--- src/rtl/fifo_uart_tx_if.sv ---
// Handshake bundle between the FIFO-side controller and the serial transmit stage.
// The master side owns the FIFO flags and enable; the slave side is the transmitter.
interface fifo_uart_tx_if;
    logic       enable;
    logic       fifoEmpty;
    logic [7:0] fifoData;
    logic       fifoRead;
    logic       txOut;
    logic       busy;
    logic       frameDone;

    modport master (
        output enable, fifoEmpty, fifoData,
        input  fifoRead, txOut, busy, frameDone
    );

    modport slave (
        input  enable, fifoEmpty, fifoData,
        output fifoRead, txOut, busy, frameDone
    );
endinterface

--- src/rtl/fifo_uart_tx.sv ---
// FIFO-draining UART transmitter: 1 start bit, 8 data bits LSB first, 1 stop bit.
// Every output is a register, so nothing on the bus depends combinationally on inputs.
module fifo_uart_tx #(
    parameter int CLKS_PER_BIT = 4
) (
    input  logic          clk,
    input  logic          rst_n,
    fifo_uart_tx_if.slave bus
);
    localparam int                CNT_W    = $clog2(CLKS_PER_BIT);
    localparam logic [CNT_W-1:0]  CNT_LAST = CNT_W'(CLKS_PER_BIT - 1);

    typedef enum logic [2:0] {IDLE, FETCH, LOAD, START, DATA, STOP} state_t;

    state_t           r_state;
    logic [CNT_W-1:0] r_cnt;
    logic [2:0]       r_bit;
    logic [7:0]       r_shift;
    logic             r_tx;
    logic             r_read;
    logic             r_busy;
    logic             r_done;

    logic w_last;
    logic w_go;

    assign w_last = (r_cnt == CNT_LAST);
    assign w_go   = bus.enable && !bus.fifoEmpty;

    assign bus.txOut     = r_tx;
    assign bus.fifoRead  = r_read;
    assign bus.busy      = r_busy;
    assign bus.frameDone = r_done;

    // NOTE: non-blocking assignments throughout, so every branch reads the pre-edge state.
    always_ff @(posedge clk or negedge rst_n) begin
        if (!rst_n) begin
            r_state <= IDLE;
            r_cnt   <= '0;
            r_bit   <= '0;
            r_shift <= '0;
            r_tx    <= 1'b1;
            r_read  <= 1'b0;
            r_busy  <= 1'b0;
            r_done  <= 1'b0;
        end else begin
            // Pulse outputs default low and are raised only by the branch that owns them.
            r_read <= 1'b0;
            r_done <= 1'b0;
            case (r_state)
                IDLE: begin
                    if (w_go) begin
                        r_state <= FETCH;
                        r_read  <= 1'b1;
                        r_busy  <= 1'b1;
                    end
                end
                FETCH: r_state <= LOAD;
                LOAD: begin
                    r_shift <= bus.fifoData;
                    r_tx    <= 1'b0;
                    r_cnt   <= '0;
                    r_state <= START;
                end
                START: begin
                    if (w_last) begin
                        r_cnt   <= '0;
                        r_bit   <= '0;
                        r_tx    <= r_shift[0];
                        r_state <= DATA;
                    end else begin
                        r_cnt <= r_cnt + CNT_W'(1);
                    end
                end
                DATA: begin
                    if (w_last) begin
                        r_cnt <= '0;
                        if (r_bit == 3'd7) begin
                            r_tx    <= 1'b1;
                            r_state <= STOP;
                        end else begin
                            r_bit <= r_bit + 3'd1;
                            r_tx  <= r_shift[r_bit + 3'd1];
                        end
                    end else begin
                        r_cnt <= r_cnt + CNT_W'(1);
                    end
                end
                STOP: begin
                    if (w_last) begin
                        r_cnt  <= '0;
                        r_done <= 1'b1;
                        // Flags are only consulted here and in IDLE, so a burst chains with a 2-cycle gap.
                        if (w_go) begin
                            r_state <= FETCH;
                            r_read  <= 1'b1;
                        end else begin
                            r_state <= IDLE;
                            r_busy  <= 1'b0;
                        end
                    end else begin
                        r_cnt <= r_cnt + CNT_W'(1);
                    end
                end
                default: begin
                    r_state <= IDLE;
                    r_busy  <= 1'b0;
                    r_tx    <= 1'b1;
                end
            endcase
        end
    end
endmodule
--- src/flat_wrapper.sv ---
// flat-port wrapper written by rule: the top's interface ports become plain ports
module fifo_uart_tx_flat 
#(
    parameter int CLKS_PER_BIT = 4
)
  (clk, rst_n, bus_enable, bus_fifoEmpty, bus_fifoData, bus_fifoRead, bus_txOut, bus_busy, bus_frameDone);
  fifo_uart_tx_if bus_i ();
  input  logic clk;
  input  logic rst_n;
  input wire logic [$bits(bus_i.enable)-1:0] bus_enable;
  input wire logic [$bits(bus_i.fifoEmpty)-1:0] bus_fifoEmpty;
  input wire logic [$bits(bus_i.fifoData)-1:0] bus_fifoData;
  output wire logic [$bits(bus_i.fifoRead)-1:0] bus_fifoRead;
  output wire logic [$bits(bus_i.txOut)-1:0] bus_txOut;
  output wire logic [$bits(bus_i.busy)-1:0] bus_busy;
  output wire logic [$bits(bus_i.frameDone)-1:0] bus_frameDone;
  assign bus_i.enable = bus_enable;
  assign bus_i.fifoEmpty = bus_fifoEmpty;
  assign bus_i.fifoData = bus_fifoData;
  assign bus_fifoRead = bus_i.fifoRead;
  assign bus_txOut = bus_i.txOut;
  assign bus_busy = bus_i.busy;
  assign bus_frameDone = bus_i.frameDone;
  fifo_uart_tx #(.CLKS_PER_BIT(CLKS_PER_BIT)) u_core (.clk(clk), .rst_n(rst_n), .bus(bus_i));
endmodule
--- config.mk ---
export PLATFORM = asap7
export DESIGN_NAME = fifo_uart_tx_flat
export DESIGN_NICKNAME = d
export VERILOG_FILES = /design/src/rtl/fifo_uart_tx_if.sv /design/src/rtl/fifo_uart_tx.sv /design/src/flat_wrapper.sv
export SDC_FILE = /design/constraint.sdc
export NUM_CORES = 1
export LEC_CHECK = 0
export BUFFER_PORTS_ARGS = -buffer_cell BUFx2_ASAP7_75t_R
export CORE_ASPECT_RATIO = 1.75
export CORE_UTILIZATION = 42
export CORNER = BC
export DETAILED_ROUTE_END_ITERATION = 10
export GPL_TIMING_DRIVEN = 0
export HOLD_SLACK_MARGIN = 12.0
export SLEW_MARGIN = 20
export SYNTH_ARGS = -nofsm -noshare
export SYNTH_HDL_FRONTEND = slang
export SYNTH_SLANG_ARGS = --single-unit
--- constraint.sdc ---
# times in ps, capacitances in fF
create_clock -name clk -period 311 [get_ports clk]
set_input_delay 62.2 -clock clk [delete_from_list [all_inputs] [get_ports clk]]
set_output_delay 62.2 -clock clk [all_outputs]
set_load 1 [all_outputs]
=== Word-level counts from Yosys, hierarchy flattened ===
Cells that the tools add are included.

* Register bits after elaboration: 20
* Output and inout bits: 4
* Word-level logic and storage cells: 67
* Input bits: 12

* Add/sub/neg operators: 2
* Equal/unequal tests: 14
* Multiplexer cells: 28
* Magnitude comparators: 1
* Bitwise gates (word level): 2
* Reduce and logical (&&, ||, !) cells: 12

{| class="wikitable"
|+ Operators with widths
! kind !! count
|-
| $mux W3 || 8
|-
| $pmux W3 S6 || 1
|-
| $mux W1 || 12
|-
| $ne A2 B1 Y1 const B || 5
|-
| $eq A3 B3 Y1 const B || 3
|-
| $reduce_and A4 Y1 || 2
|-
| $eq A3 B2 Y1 const B || 2
|-
| $pmux W3 S2 || 1
|-
| $reduce_or A3 Y1 || 2
|-
| $reduce_and A5 Y1 || 1
|-
| $lt A3 B4 Y1 const B || 1
|-
| $ne A2 B2 Y1 const B || 2
|-
| $pmux W1 S4 || 1
|-
| $pmux W2 S2 || 1
|-
| $reduce_bool A2 Y1 || 2
|-
| $reduce_or A4 Y1 || 1
|-
| $add A3 B1 Y3 const B || 1
|-
| $bmux W1 S3 || 1
|-
| $eq A3 B1 Y1 const B || 1
|-
| $logic_not A3 Y1 || 1
|-
| $pmux W1 S3 || 1
|-
| $reduce_and A3 Y1 || 1
|-
| $add A2 B1 Y2 const B || 1
|-
| $eq A2 B2 Y1 const B || 1
|-
| 5 further kinds || 6
|}

=== Depth between registers and ports, before layout ===
Gate-level depths: netlist of the first run.

* Depth in word-level cells: 6
* Gate-level depth with buffers: 6

=== Worst setup path after synthesis of the first run ===
OpenSTA, ideal clock, no wires.

* Path type: register to register
* From: reg u_core.r_state[0]
* To: reg u_core.r_read, in the netlist u_core.bus.fifoRead
* Setup slack: 150.3 ps
* Required time: 296.4 ps
* Stages on the path, launching flop included: 6
* Period minus slack after synthesis: 160.7 ps
* Data arrival time: 146.1 ps
* Cell sequence: DFFASRHQNx1 > BUFx6f > OR3x2 > INVx2 > AND3x4 > OA21x2

* Longest elaborated chain between the ends: 2

{| class="wikitable"
|+ Ends and longest elaborated chain
! element !! line !! text
|-
| start, declared || fifo_uart_tx.sv:15 || <nowiki>state_t r_state;</nowiki>
|-
| start signal, assigned || fifo_uart_tx.sv:38 || <nowiki>r_state <= IDLE;</nowiki>
|-
| start signal, assigned || fifo_uart_tx.sv:53 || <nowiki>r_state <= FETCH;</nowiki>
|-
| start signal, assigned || fifo_uart_tx.sv:58 || <nowiki>FETCH: r_state <= LOAD;</nowiki>
|-
| $eq A3 B3 Y1 or $logic_not A3 Y1 (tied branches) || fifo_uart_tx.sv:50 || <nowiki>case (r_state)</nowiki>
|-
| $pmux W1 S2 (*) || fifo_uart_tx.sv:50 ||
|-
| end signal, assigned || fifo_uart_tx.sv:43 || <nowiki>r_read <= 1'b0;</nowiki>
|-
| end signal, assigned || fifo_uart_tx.sv:48 || <nowiki>r_read <= 1'b0;</nowiki>
|-
| end signal, assigned || fifo_uart_tx.sv:54 || <nowiki>r_read <= 1'b1;</nowiki>
|-
| end, declared || fifo_uart_tx.sv:20 || <nowiki>logic r_read;</nowiki>
|}

Mark *: on every way between the ends. The rest lies on a longest branch, timed or not.
A chain may end at the register's enable or synchronous reset.

=== Worst setup path after layout of the first run ===
* From: reg u_core.r_busy, in the netlist u_core.bus.busy
* To: out bus_busy

{| class="wikitable"
|+ RTL lines
! element !! line !! text
|-
| start, declared || fifo_uart_tx.sv:21 || <nowiki>logic r_busy;</nowiki>
|-
| start signal, assigned || fifo_uart_tx.sv:44 || <nowiki>r_busy <= 1'b0;</nowiki>
|-
| start signal, assigned || fifo_uart_tx.sv:55 || <nowiki>r_busy <= 1'b1;</nowiki>
|-
| start signal, assigned || fifo_uart_tx.sv:99 || <nowiki>r_busy <= 1'b0;</nowiki>
|-
| end, declared || flat_wrapper.sv:15 || <nowiki>output wire logic [$bits(bus_i.busy)-1:0] bus_busy;</nowiki>
|}

No word-level cell between the ends.

==> PnR_summary.wiki, run 1 <==
{| class="wikitable"
! Metric !! Value
|-
| Worst hold-check path type || input port to async pin
|-
| Slew HR || 0.797
|-
| Power per standard cell area || 21900 nW/um^2
|-
| Critical Path Source Type || flop
|-
| Share of the synthesized area in compound gates (AO/OA/AOI/OAI) || 0.231
|-
| Fill cell instance count of the final layout || 224
|-
| Crit-path max FO || 2
|-
| Xor and xnor fraction of the mapped netlist area || 0.00947
|-
| Share of synthesized area occupied by flip-flops and latches || 0.448
|-
| Result of the run || finished clean
|-
| Wire length reported by the detailed router || 318 um
|-
| Remaining global-route overflow || 0
|-
| Final #Nets || 171
|-
| Reg2reg path depth || 5
|-
| Standard-cell rows || 30
|-
| Per-instance average area after synthesis || 0.141 um^2
|-
| Post-detailed-placement half-perimeter wirelength || 254 um
|-
| Required time reported for the critical path endpoint || 249 ps
|-
| R2r endpoint || u_core.bus.fifoRead
|-
| Worst-case vdd ir drop || around 6 mV
|-
| Worst Max-Slew Pin Slew || 65.1 ps
|-
| Final sum of negative setup slack || 0 ps
|-
| Die outline area || 70.7 um^2
|-
| Total chip power || 0.000457 W
|-
| Area added between synthesis and finish || 23.0%
|-
| Placer Congestion || 0.509
|-
| CTS Root Buffer Type || BUFx2_ASAP7_75t_R
|-
| Die extent in x || a little under 7 um
|-
| Netlist Area Pre-Place || approximately 17 um^2
|-
| Number of DRC markers after the initial detailed-route iteration || 35
|-
| Detail-routed net length per standard cell || ~1.5 um
|-
| Detailed-router iteration count before antenna repair || 3
|-
| Number of H-tree levels || 1
|-
| Final worst-path setup slack || about 140 ps
|-
| Post-route ant nets || 0
|-
| Maximum clock frequency || between 5 and 6 GHz
|-
| Core footprint || 38.5 um^2
|-
| Post-route fraction of the period consumed by the critical path || 0.553
|-
| Cells resized by post-CTS repair || 0
|-
| Start-to-end type of the worst setup path || flop to primary output
|-
| Leading register cell type out of synthesis || DFFASRHQNx1_ASAP7_75t_R
|-
| Worst-case setup slack after placement || ~140 ps
|-
| Setup Viol. Count Final || 0
|-
| Adder-cell area share of the yosys netlist || 0
|-
| Top-count cell post-synth || DFFASRHQNx1_ASAP7_75t_R
|-
| Fraction of layout instances using a drive strength above 1 || 0.331
|-
| Clock latency on the worst-skew pair || 34 ps
|-
| Number of top-level pins || 16
|-
| Yosys warns || 1
|-
| Number of max-cap violations || 0
|-
| Initial cell density of the core || 0.440
|-
| Count of input and output buffers || 15
|-
| Clock Sink Count || 20
|-
| Post-synthesis instance total || 120
|-
| Critical Path Sink Type || primary output
|-
| Biggest area contributors in the synthesized netlist || DFFASRHQNx1_ASAP7_75t_R (45%), AO21x1_ASAP7_75t_R (6.2%), OA211x2_ASAP7_75t_R (4.8%)
|-
| Clock skew after layout || 2.99 ps
|-
| Clk buf depth || 2
|-
| CTS Buf Count || 3
|-
| Count of final max-slew check failures || 0
|-
| Static leakage || 9.93 nW
|-
| CTS clock-pin slew for the worst setup and hold paths || approximately 23 ps
|-
| Main combinational cell family by area after synthesis || compound AO/OA/AOI/OAI gates
|-
| Dominant cell type by area after synthesis || DFFASRHQNx1_ASAP7_75t_R
|-
| Area after DPL || 20.6 um^2
|-
| Die height || 10.4 um
|-
| Setup slack of the most critical reg-to-reg path || ~140 ps
|-
| Beginning of the worst register-to-register path || u_core.r_state[0]
|-
| Number of antenna diodes || 0
|-
| Setup fix buffers added after clock tree synthesis || 0
|-
| Number of endpoints with negative hold slack in the final report || 0
|-
| Final Critical Period || 172 ps
|-
| Pin count of the biggest net entering global routing || 21
|-
| Global-route wire length before repair || 509 um
|-
| DR vias || 1211
|-
| Top cell types by occurrence after synthesis || DFFASRHQNx1_ASAP7_75t_R (20), INVx1_ASAP7_75t_R (16), AO21x1_ASAP7_75t_R (12)
|-
| Data arrival time of the critical path || roughly 110 ps
|-
| Number of vias per cell || 5.58
|-
| Fraction of synthesized cell area taken by the top area cell type || 0.448
|-
| Setup repair after global routing missed its margin || no
|-
| Count of unique library cells instantiated by Yosys || 32
|-
| Number of synthesized register bits || 20
|-
| Total global routing track utilization || 0.0572
|-
| Via count of the first global-routing pass || 1171
|-
| CTS Hold Buffers Added || 0
|-
| Number of remaining DRC errors || 0
|-
| Simple-Gate Fraction of Synth Area || 0.205
|-
| Post-synthesis async set-or-reset flop share || 1.00
|-
| Clock tree from TritonCTS || built
|-
| Final std cell area, no fill || approximately 21 um^2
|}
-- metrics by stage --
step,instances,hold WS (ps),utilization
2_1_floorplan,139,36.4,-
4_1_cts,217,34.8,0.541
3_5_place_dp,214,40.9,0.536
3_3_place_gp,214,40.0,0.536
5_1_grt,217,34.0,0.541
6_report,217,33.3,0.541
-- cells in the final DEF, fill, tap and decap left out, types with 2 or more instances in the layout --
| master | instances |
|---|---|
| TIEHIx1_ASAP7_75t_R | 20 |
| OAI21x1_ASAP7_75t_R | 4 |
| AOI21x1_ASAP7_75t_R | 3 |
| OA21x2_ASAP7_75t_R | 4 |
| OR3x2_ASAP7_75t_R | 2 |
| INVx1_ASAP7_75t_R | 16 |
| NOR2x1_ASAP7_75t_R | 5 |
| AO32x1_ASAP7_75t_R | 2 |
| AND3x1_ASAP7_75t_R | 7 |
| OR3x1_ASAP7_75t_R | 5 |
| AO21x1_ASAP7_75t_R | 12 |
| NAND2x1_ASAP7_75t_R | 3 |
| BUFx2_ASAP7_75t_R | 20 |
| DFFASRHQNx1_ASAP7_75t_R | 20 |
| OR4x2_ASAP7_75t_R | 2 |
| INVx2_ASAP7_75t_R | 2 |
| AND2x2_ASAP7_75t_R | 2 |
| OA211x2_ASAP7_75t_R | 7 |
| BUFx3_ASAP7_75t_R | 2 |
| AND4x1_ASAP7_75t_R | 5 |
| BUFx6f_ASAP7_75t_R | 3 |
-- cell type report --
class                   instances  area (um^2)  share of cell area
inverters                      19        0.889              0.0427
multi-input cells              72         7.55               0.362
well taps                      60         1.75              0.0840
repair buffers                 15         1.09              0.0525
clock buffers                   3        0.219              0.0105
flip-flops and latches         20         7.58               0.364
tie cells                      20        0.875              0.0420
plain buffers                   8        0.875              0.0420
-- metal layers --
| layer | global-route usage | wire [um] |
|---|---|---|
| M2 | 0.108 | 103 |
| M3 | 0.127 | 181 |
| M4 | 0.0131 | 17 |
| M5 | 0.0264 | 16 |
| M6 | 0 | 0 |
| M7 | 0 | 0 |
-- flip-flops by register name, indices dropped and copies added, names as in the netlist --
register,count
u_core.r_bit,3
u_core.r_state,3
u_core.bus.txOut,1
u_core.r_shift,8
u_core.bus.fifoRead,1
u_core.bus.frameDone,1
u_core.bus.busy,1
u_core.r_cnt,2
-- worst max path at each step --
stage / startpoint / to / slack (ps) / cells after the start
floorplan: u_core.r_state[0] / u_core.bus.fifoRead / 150 / 5
global placement: u_core.r_state[0] / u_core.bus.fifoRead / 143 / 5
detailed placement: u_core.r_state[0] / u_core.bus.fifoRead / 142 / 5
CTS: u_core.bus.busy / bus_busy / 139 / 2
global route: u_core.bus.busy / bus_busy / 134 / 2
finish: u_core.bus.busy / bus_busy / 139 / 2
-- worst max-delay path: stages (launching register included) --
cell and delay, ps:
DFFASRHQNx1_ASAP7_75t_R 50, INVx1_ASAP7_75t_R 12, BUFx2_ASAP7_75t_R 15
-- where the power goes --
group | total [W] | switching [W] | internal, W
Clock | 0.0000413 | 0.0000280 | 0.0000132
Sequential | 0.000162 | 0.0000248 | 0.000137
Combinational | 0.000253 | 0.000125 | 0.000128
Total | 0.000457 | 0.000178 | 0.000279
-- logic make-up after synthesis --
kind of cell,Yosys count
buffers and inverters,27
other,1
flip-flops,20
XOR/XNOR,1
AND/OR/NAND/NOR,35
AO/OA/AOI/OAI,36
Note: power is estimated with default switching activity, not from simulation.
==> inputs of run 2 (changes only) <==
==> constraint.sdc (replaced) <==
# times in ps, capacitances in fF
create_clock -name clk -period 150 [get_ports clk]
set_input_delay 30 -clock clk [delete_from_list [all_inputs] [get_ports clk]]
set_output_delay 30 -clock clk [all_outputs]
set_load 1 [all_outputs]
==> PnR_summary.wiki, run 2 (synthesis results as in run 1) <==
{| class="wikitable"
! Metric !! Value
|-
| Result of the run || complete, but fails checks
|-
| Violated checks || negative setup slack
|-
| Clk buf depth || 2
|-
| Final worst-path setup slack || -8.36 ps
|-
| Core footprint || 38.5 um^2
|-
| CTS Root Buffer Type || BUFx2_ASAP7_75t_R
|-
| R2r endpoint || u_core.bus.txOut
|-
| Data arrival time of the critical path || 181 ps
|-
| Final Critical Period || about 160 ps
|-
| Worst Max-Slew Pin Slew || between 60 and 70 ps
|-
| Number of top-level pins || 16
|-
| Final #Nets || 195
|-
| Total global routing track utilization || 0.0627
|-
| Die height || around 10 um
|-
| Placer Congestion || just over 0.5
|-
| Beginning of the worst register-to-register path || u_core.r_bit[1]
|-
| Initial cell density of the core || 0.440
|-
| Count of input and output buffers || 15
|-
| Number of H-tree levels || 1
|-
| Clock skew after layout || ~3.2 ps
|-
| Via count of the first global-routing pass || 1287
|-
| Final sum of negative setup slack || -23.7 ps
|-
| Number of antenna diodes || 0
|-
| Standard-cell rows || 30
|-
| Static leakage || around 13 nW
|-
| Largest registers in the final layout || u_core.r_shift: 8 flops, u_core.r_bit: 3 flops, u_core.r_state: 3 flops
|-
| Clock Sink Count || 20
|-
| Global-route wire length before repair || between 500 and 600 um
|-
| Core utilization of the finished layout || 0.606
|-
| Worst hold-check path type || input port to async pin
|-
| Remaining global-route overflow || 0
|-
| Start-to-end type of the worst setup path || flop to flop
|-
| Maximum clock frequency || 6.31 GHz
|-
| Slew HR || 0.793
|-
| Critical Path Source Type || flop
|-
| CTS Buf Count || 3
|-
| DR vias || 1307
|-
| Detail-routed net length per standard cell || between 1 and 1.5 um
|-
| Number of vias per cell || 5.42
|-
| Total chip power || 0.00109 W
|-
| Top library cells by usage in the layout, fill and taps aside || BUFx2_ASAP7_75t_R (23), DFFASRHQNx1_ASAP7_75t_R (20), TIEHIx1_ASAP7_75t_R (20)
|-
| Worst-case vdd ir drop || 12.6 mV
|-
| Most common cell after layout, fill and taps aside || BUFx2_ASAP7_75t_R
|-
| Die outline area || 70.7 um^2
|-
| Max FFs per register || 8
|-
| Area added between synthesis and finish || 37.8%
|-
| Post-detailed-placement half-perimeter wirelength || 251 um
|-
| Crit-path max FO || 7
|-
| Count of final max-slew check failures || 0
|-
| Number of max-cap violations || 0
|-
| Post-route fraction of the period consumed by the critical path || 1.06
|-
| Fraction of layout instances using a drive strength above 1 || 0.431
|-
| Required time reported for the critical path endpoint || roughly 170 ps
|-
| Wire length reported by the detailed router || 342 um
|-
| Pin count of the biggest net entering global routing || 21
|-
| Clock tree from TritonCTS || built
|-
| Setup repair after global routing missed its margin || yes
|-
| Register with the most flip-flops || u_core.r_shift
|-
| Fill cell instance count of the final layout || 231
|-
| Reg2reg path depth || 6
|-
| Number of remaining DRC errors || 0
|-
| Number of DRC markers after the initial detailed-route iteration || 33
|-
| Detailed-router iteration count before antenna repair || 2
|-
| Worst Hold Margin || 12.8 ps
|-
| Critical Path Sink Type || flop
|-
| Setup Viol. Count Final || 5
|-
| Clock latency on the worst-skew pair || 34 ps
|-
| Post-route ant nets || 0
|-
| Setup slack of the most critical reg-to-reg path || -8 ps
|-
| Number of endpoints with negative hold slack in the final report || 0
|-
| CTS clock-pin slew for the worst setup and hold paths || 22 ps
|-
| Worst-case setup slack after placement || -15.8 ps
|-
| Power per standard cell area || about 47000 nW/um^2
|-
| Die extent in x || 6.80 um
|}
==> run 2: worst max-delay path: stages, from the launching register on <==
cell and delay (ps):
DFFASRHQNx1_ASAP7_75t_R 45, BUFx6f_ASAP7_75t_R 18, AND2x4_ASAP7_75t_R 13, AO21x1_ASAP7_75t_R 17, OAI21x1_ASAP7_75t_R 9, AO221x1_ASAP7_75t_R 21, AO221x2_ASAP7_75t_R 24
==> run 2: worst max-delay path by stage <==
stage                                 start             endpoint  depth (start not counted)
final                       u_core.r_bit[1]     u_core.bus.txOut                          6
after global placement    u_core.r_state[0]  u_core.bus.fifoRead                          5
after detailed placement  u_core.r_state[0]  u_core.bus.fifoRead                          5
after CTS                   u_core.r_bit[1]     u_core.bus.txOut                          6
after global routing        u_core.r_bit[1]     u_core.bus.txOut                          6
after floorplan           u_core.r_state[0]  u_core.bus.fifoRead                          5
==> run 2: cell type report <==
type	count	area, um^2	share of cell area
plain buffers	8	1.04	0.0443
well taps	60	1.75	0.0750
inverters	19	0.962	0.0412
multi-input cells	72	7.61	0.326
tie cells	20	0.875	0.0375
clock buffers	3	0.219	0.00937
repair buffers	39	3.31	0.142
flip-flops and latches	20	7.58	0.325
==> run 2: what timing repair did <==
| item | in CTS | in global routing |
|---|---|---|
| setup buffers | 14 | 6 |
| endpoints found under the setup margin | 11 | 8 |
| pin swaps | 7 | 4 |
| gates resized for setup | 6 | 4 |
| hold buffers | 4 | 0 |
| hold endpoints to repair | 23 | 0 |
==> run 2: report_power, final <==
part           internal, W  switching (W)
Sequential        0.000285      0.0000482
Combinational     0.000378       0.000297
Clock            0.0000274      0.0000588
Total             0.000691       0.000404
==> run 2: stage by stage <==
step | cell area, um^2 | cells
after detailed placement | 20.7 | 214
after global routing | 23.3 | 241
after floorplan | 17.8 | 139
after global placement | 20.7 | 214
after CTS | 22.7 | 235
final | 23.3 | 241
==> run 2: routing by layer <==
metal	track usage	routed length, um	vias to the layer above
M1	-	-	517
M2	0.113	110	720
M3	0.143	190	54
M4	0.0156	23	16
M5	0.0287	17	0
M6	0	0	0
M7	0	0	-
==> inputs of run 3 (changes only) <==
--- a/config.mk
+++ b/config.mk
@@ -12,7 +12,7 @@
 export DETAILED_ROUTE_END_ITERATION = 10
 export GPL_TIMING_DRIVEN = 0
 export HOLD_SLACK_MARGIN = 12.0
-export SLEW_MARGIN = 20
 export SYNTH_ARGS = -nofsm -noshare
 export SYNTH_HDL_FRONTEND = slang
 export SYNTH_SLANG_ARGS = --single-unit
+export TNS_END_PERCENT = 5
==> PnR_summary.wiki, run 3 (synthesis results as in run 1) <==
{| class="wikitable"
! Metric !! Value
|-
| Placer Congestion || 0.514
|-
| Wire length reported by the detailed router || 311 um
|-
| Internal power of the cells || between 0.0006 and 0.0007 W
|-
| Required time reported for the critical path endpoint || 173 ps
|-
| CTS clock-pin slew for the worst setup and hold paths || 24 ps
|-
| Max FFs per register || 8
|-
| Post-detailed-placement half-perimeter wirelength || 246 um
|-
| Initial cell density of the core || 0.440
|-
| Total global routing track utilization || 0.0585
|-
| Post-route ant nets || 0
|-
| Storage element area || 7.58 um^2
|-
| Number of H-tree levels || 1
|-
| Area added between synthesis and finish || 27.3%
|-
| Multi-input gate area in the final layout || 7.61 um^2
|-
| Violated checks || negative setup slack
|-
| Via count of the first global-routing pass || 1203
|-
| Clk buf depth || 2
|-
| Most common cell after layout, fill and taps aside || BUFx2_ASAP7_75t_R
|-
| Final Critical Period || around 160 ps
|-
| Die extent in x || 6.80 um
|-
| Family with the most delay on the worst path || flip-flops
|-
| Critical Path Source Type || flop
|-
| Count of input and output buffers || 15
|-
| Critical Path Sink Type || flop
|-
| Layout Cells excl Fill || 223
|-
| Fraction of power consumed by sequential logic || 0.344
|-
| Setup Viol. Count Final || 10
|-
| Setup repair after global routing missed its margin || yes
|-
| Worst-case vdd ir drop || 11.4 mV
|-
| Number of DRC markers after the initial detailed-route iteration || 31
|-
| Count of final max-slew check failures || 0
|-
| Core footprint || slightly below 40 um^2
|-
| Number of remaining DRC errors || 0
|-
| Number of endpoints with negative hold slack in the final report || 0
|-
| Fill cell instance count of the final layout || 236
|-
| Die height || between 10 and 15 um
|-
| Number of antenna diodes || 0
|-
| Pin count of the biggest net entering global routing || 21
|-
| Core utilization of the finished layout || 0.560
|-
| Power spent charging and discharging nets || 0.000375 W
|-
| Remaining global-route overflow || 0
|-
| Largest stage delay, worst path || 57 ps
|-
| Detail-routed net length per standard cell || 1.39 um
|-
| Cell total after placement || between 200 and 250
|-
| Result of the run || complete, but fails checks
|-
| Static leakage || 10.8 nW
|-
| Final #Nets || 177
|-
| Maximum clock frequency || approximately 6.1 GHz
|-
| Number of vias per cell || 5.54
|-
| Start-to-end type of the worst setup path || flop to flop
|-
| CTS Buf Count || 3
|-
| Detailed-router iteration count before antenna repair || 4
|-
| Clock skew after layout || between 2 and 3 ps
|-
| Worst hold-check path type || input port to async pin
|-
| Final sum of negative setup slack || -71.2 ps
|-
| Proportion of power drawn by the clock network || 0.087
|-
| Final worst-path setup slack || -13.4 ps
|-
| CTS Root Buffer Type || BUFx2_ASAP7_75t_R
|-
| CP max stage cell || DFFASRHQNx1_ASAP7_75t_R
|-
| Global-route wire length before repair || 526 um
|-
| Data arrival time of the critical path || 187 ps
|-
| Worst-case setup slack after placement || -16.2 ps
|-
| Fraction of layout instances using a drive strength above 1 || 0.362
|-
| Number of top-level pins || 16
|-
| Cell Chain, Critical Path || BUFx6f, OR3x2, INVx2, AND3x4, OA21x2
|-
| Number of max-cap violations || 0
|-
| Count of buffer and inverter cells on the critical path || 2
|-
| Register with the most flip-flops || u_core.r_shift
|-
| Post-route fraction of the period consumed by the critical path || 1.09
|-
| Die outline area || about 70 um^2
|-
| Logic pwr share || 0.569
|-
| Power per standard cell area || 45500 nW/um^2
|-
| DR vias || 1235
|-
| Total chip power || 0.000982 W
|-
| Clock latency on the worst-skew pair || between 30 and 40 ps
|-
| Largest registers in the final layout || u_core.r_shift: 8 flops, u_core.r_bit: 3 flops, u_core.r_state: 3 flops
|-
| Standard-cell rows || 30
|-
| Top library cells by usage in the layout, fill and taps aside || BUFx2_ASAP7_75t_R (23), DFFASRHQNx1_ASAP7_75t_R (20), TIEHIx1_ASAP7_75t_R (20)
|-
| Worst Max-Slew Pin Slew || 65.4 ps
|-
| Crit-path max FO || 5
|-
| Clock Sink Count || 20
|-
| Clock tree from TritonCTS || built
|-
| Slew HR || 0.796
|-
| Fraction of power spent switching nets || 0.382
|}
run 3: changes by cell type in the layout (fill, tap and decap cells not counted):
| cell | change |
|---|---|
| INVx6_ASAP7_75t_R | -1 |
| BUFx4f_ASAP7_75t_R | -1 |
| BUFx6f_ASAP7_75t_R | -2 |
| INVx2_ASAP7_75t_R | -1 |
| BUFx3_ASAP7_75t_R | -15 |
| INVx1_ASAP7_75t_R | +1 |
| INVx3_ASAP7_75t_R | +1 |
run 3: timing repair:
action / in CTS / in global routing
pin swaps: 7 / 2
resized for setup: 5 / 0
setup buffers: 1 / 1
endpoints found under the hold margin: 22 / 0
hold buffers: 4 / 0
setup endpoints to repair: 13 / 12
gates cloned: 0 / 0
run 3: stage by stage:
step / instance area (um^2) / hold slack (ps)
after detailed placement: 20.6 / 40.3
after global routing: 21.6 / 12.8
final: 21.6 / 12.0
after CTS: 21.4 / 13.6
after global placement: 20.6 / 40.0
after floorplan: 17.8 / 4.21
run 3: final timing paths:
check                      cells after the start                   to  slack, ps         startpoint
max                                            5  u_core.bus.fifoRead        -13  u_core.r_state[0]
min in group clk                               3    u_core.r_shift[7]         16    bus_fifoData[7]
max in group asynchronous                      2     u_core.bus.txOut        103              rst_n
min                                            2    u_core.r_shift[2]         12              rst_n
min reg2reg                                    1    u_core.r_shift[3]         41  u_core.r_shift[3]
max reg2reg                                    5  u_core.bus.fifoRead        -13  u_core.r_state[0]
run 3: area by class of cell:
class,instances,share of cell area
Inverter,19,0.0419
Tap cell,60,0.0811
Sequential cell,20,0.352
Multi-Input combinational cell,72,0.353
Clock buffer,3,0.0101
Buffer,8,0.0467
Timing Repair Buffer,21,0.0751
Tie cell,20,0.0406
run 3: power groups by stage:
stage               Sequential, W  Clock (W)  Combinational (W)
floorplan                0.000336          0           0.000461
global placement         0.000341          0           0.000518
detailed placement       0.000343          0           0.000523
CTS                      0.000338  0.0000867           0.000552
global route             0.000343  0.0000912           0.000583
finish                   0.000338  0.0000853           0.000559
run 3: layer usage:
layer | GRT usage | routed length, um | up-vias
M2 | 0.116 | 101 | 684
M4 | 0.0137 | 18 | 18
M7 | 0 | 0 | -
M5 | 0.0253 | 15 | 0
M1 | - | - | 481
M3 | 0.127 | 175 | 52
M6 | 0 | 0 | 0
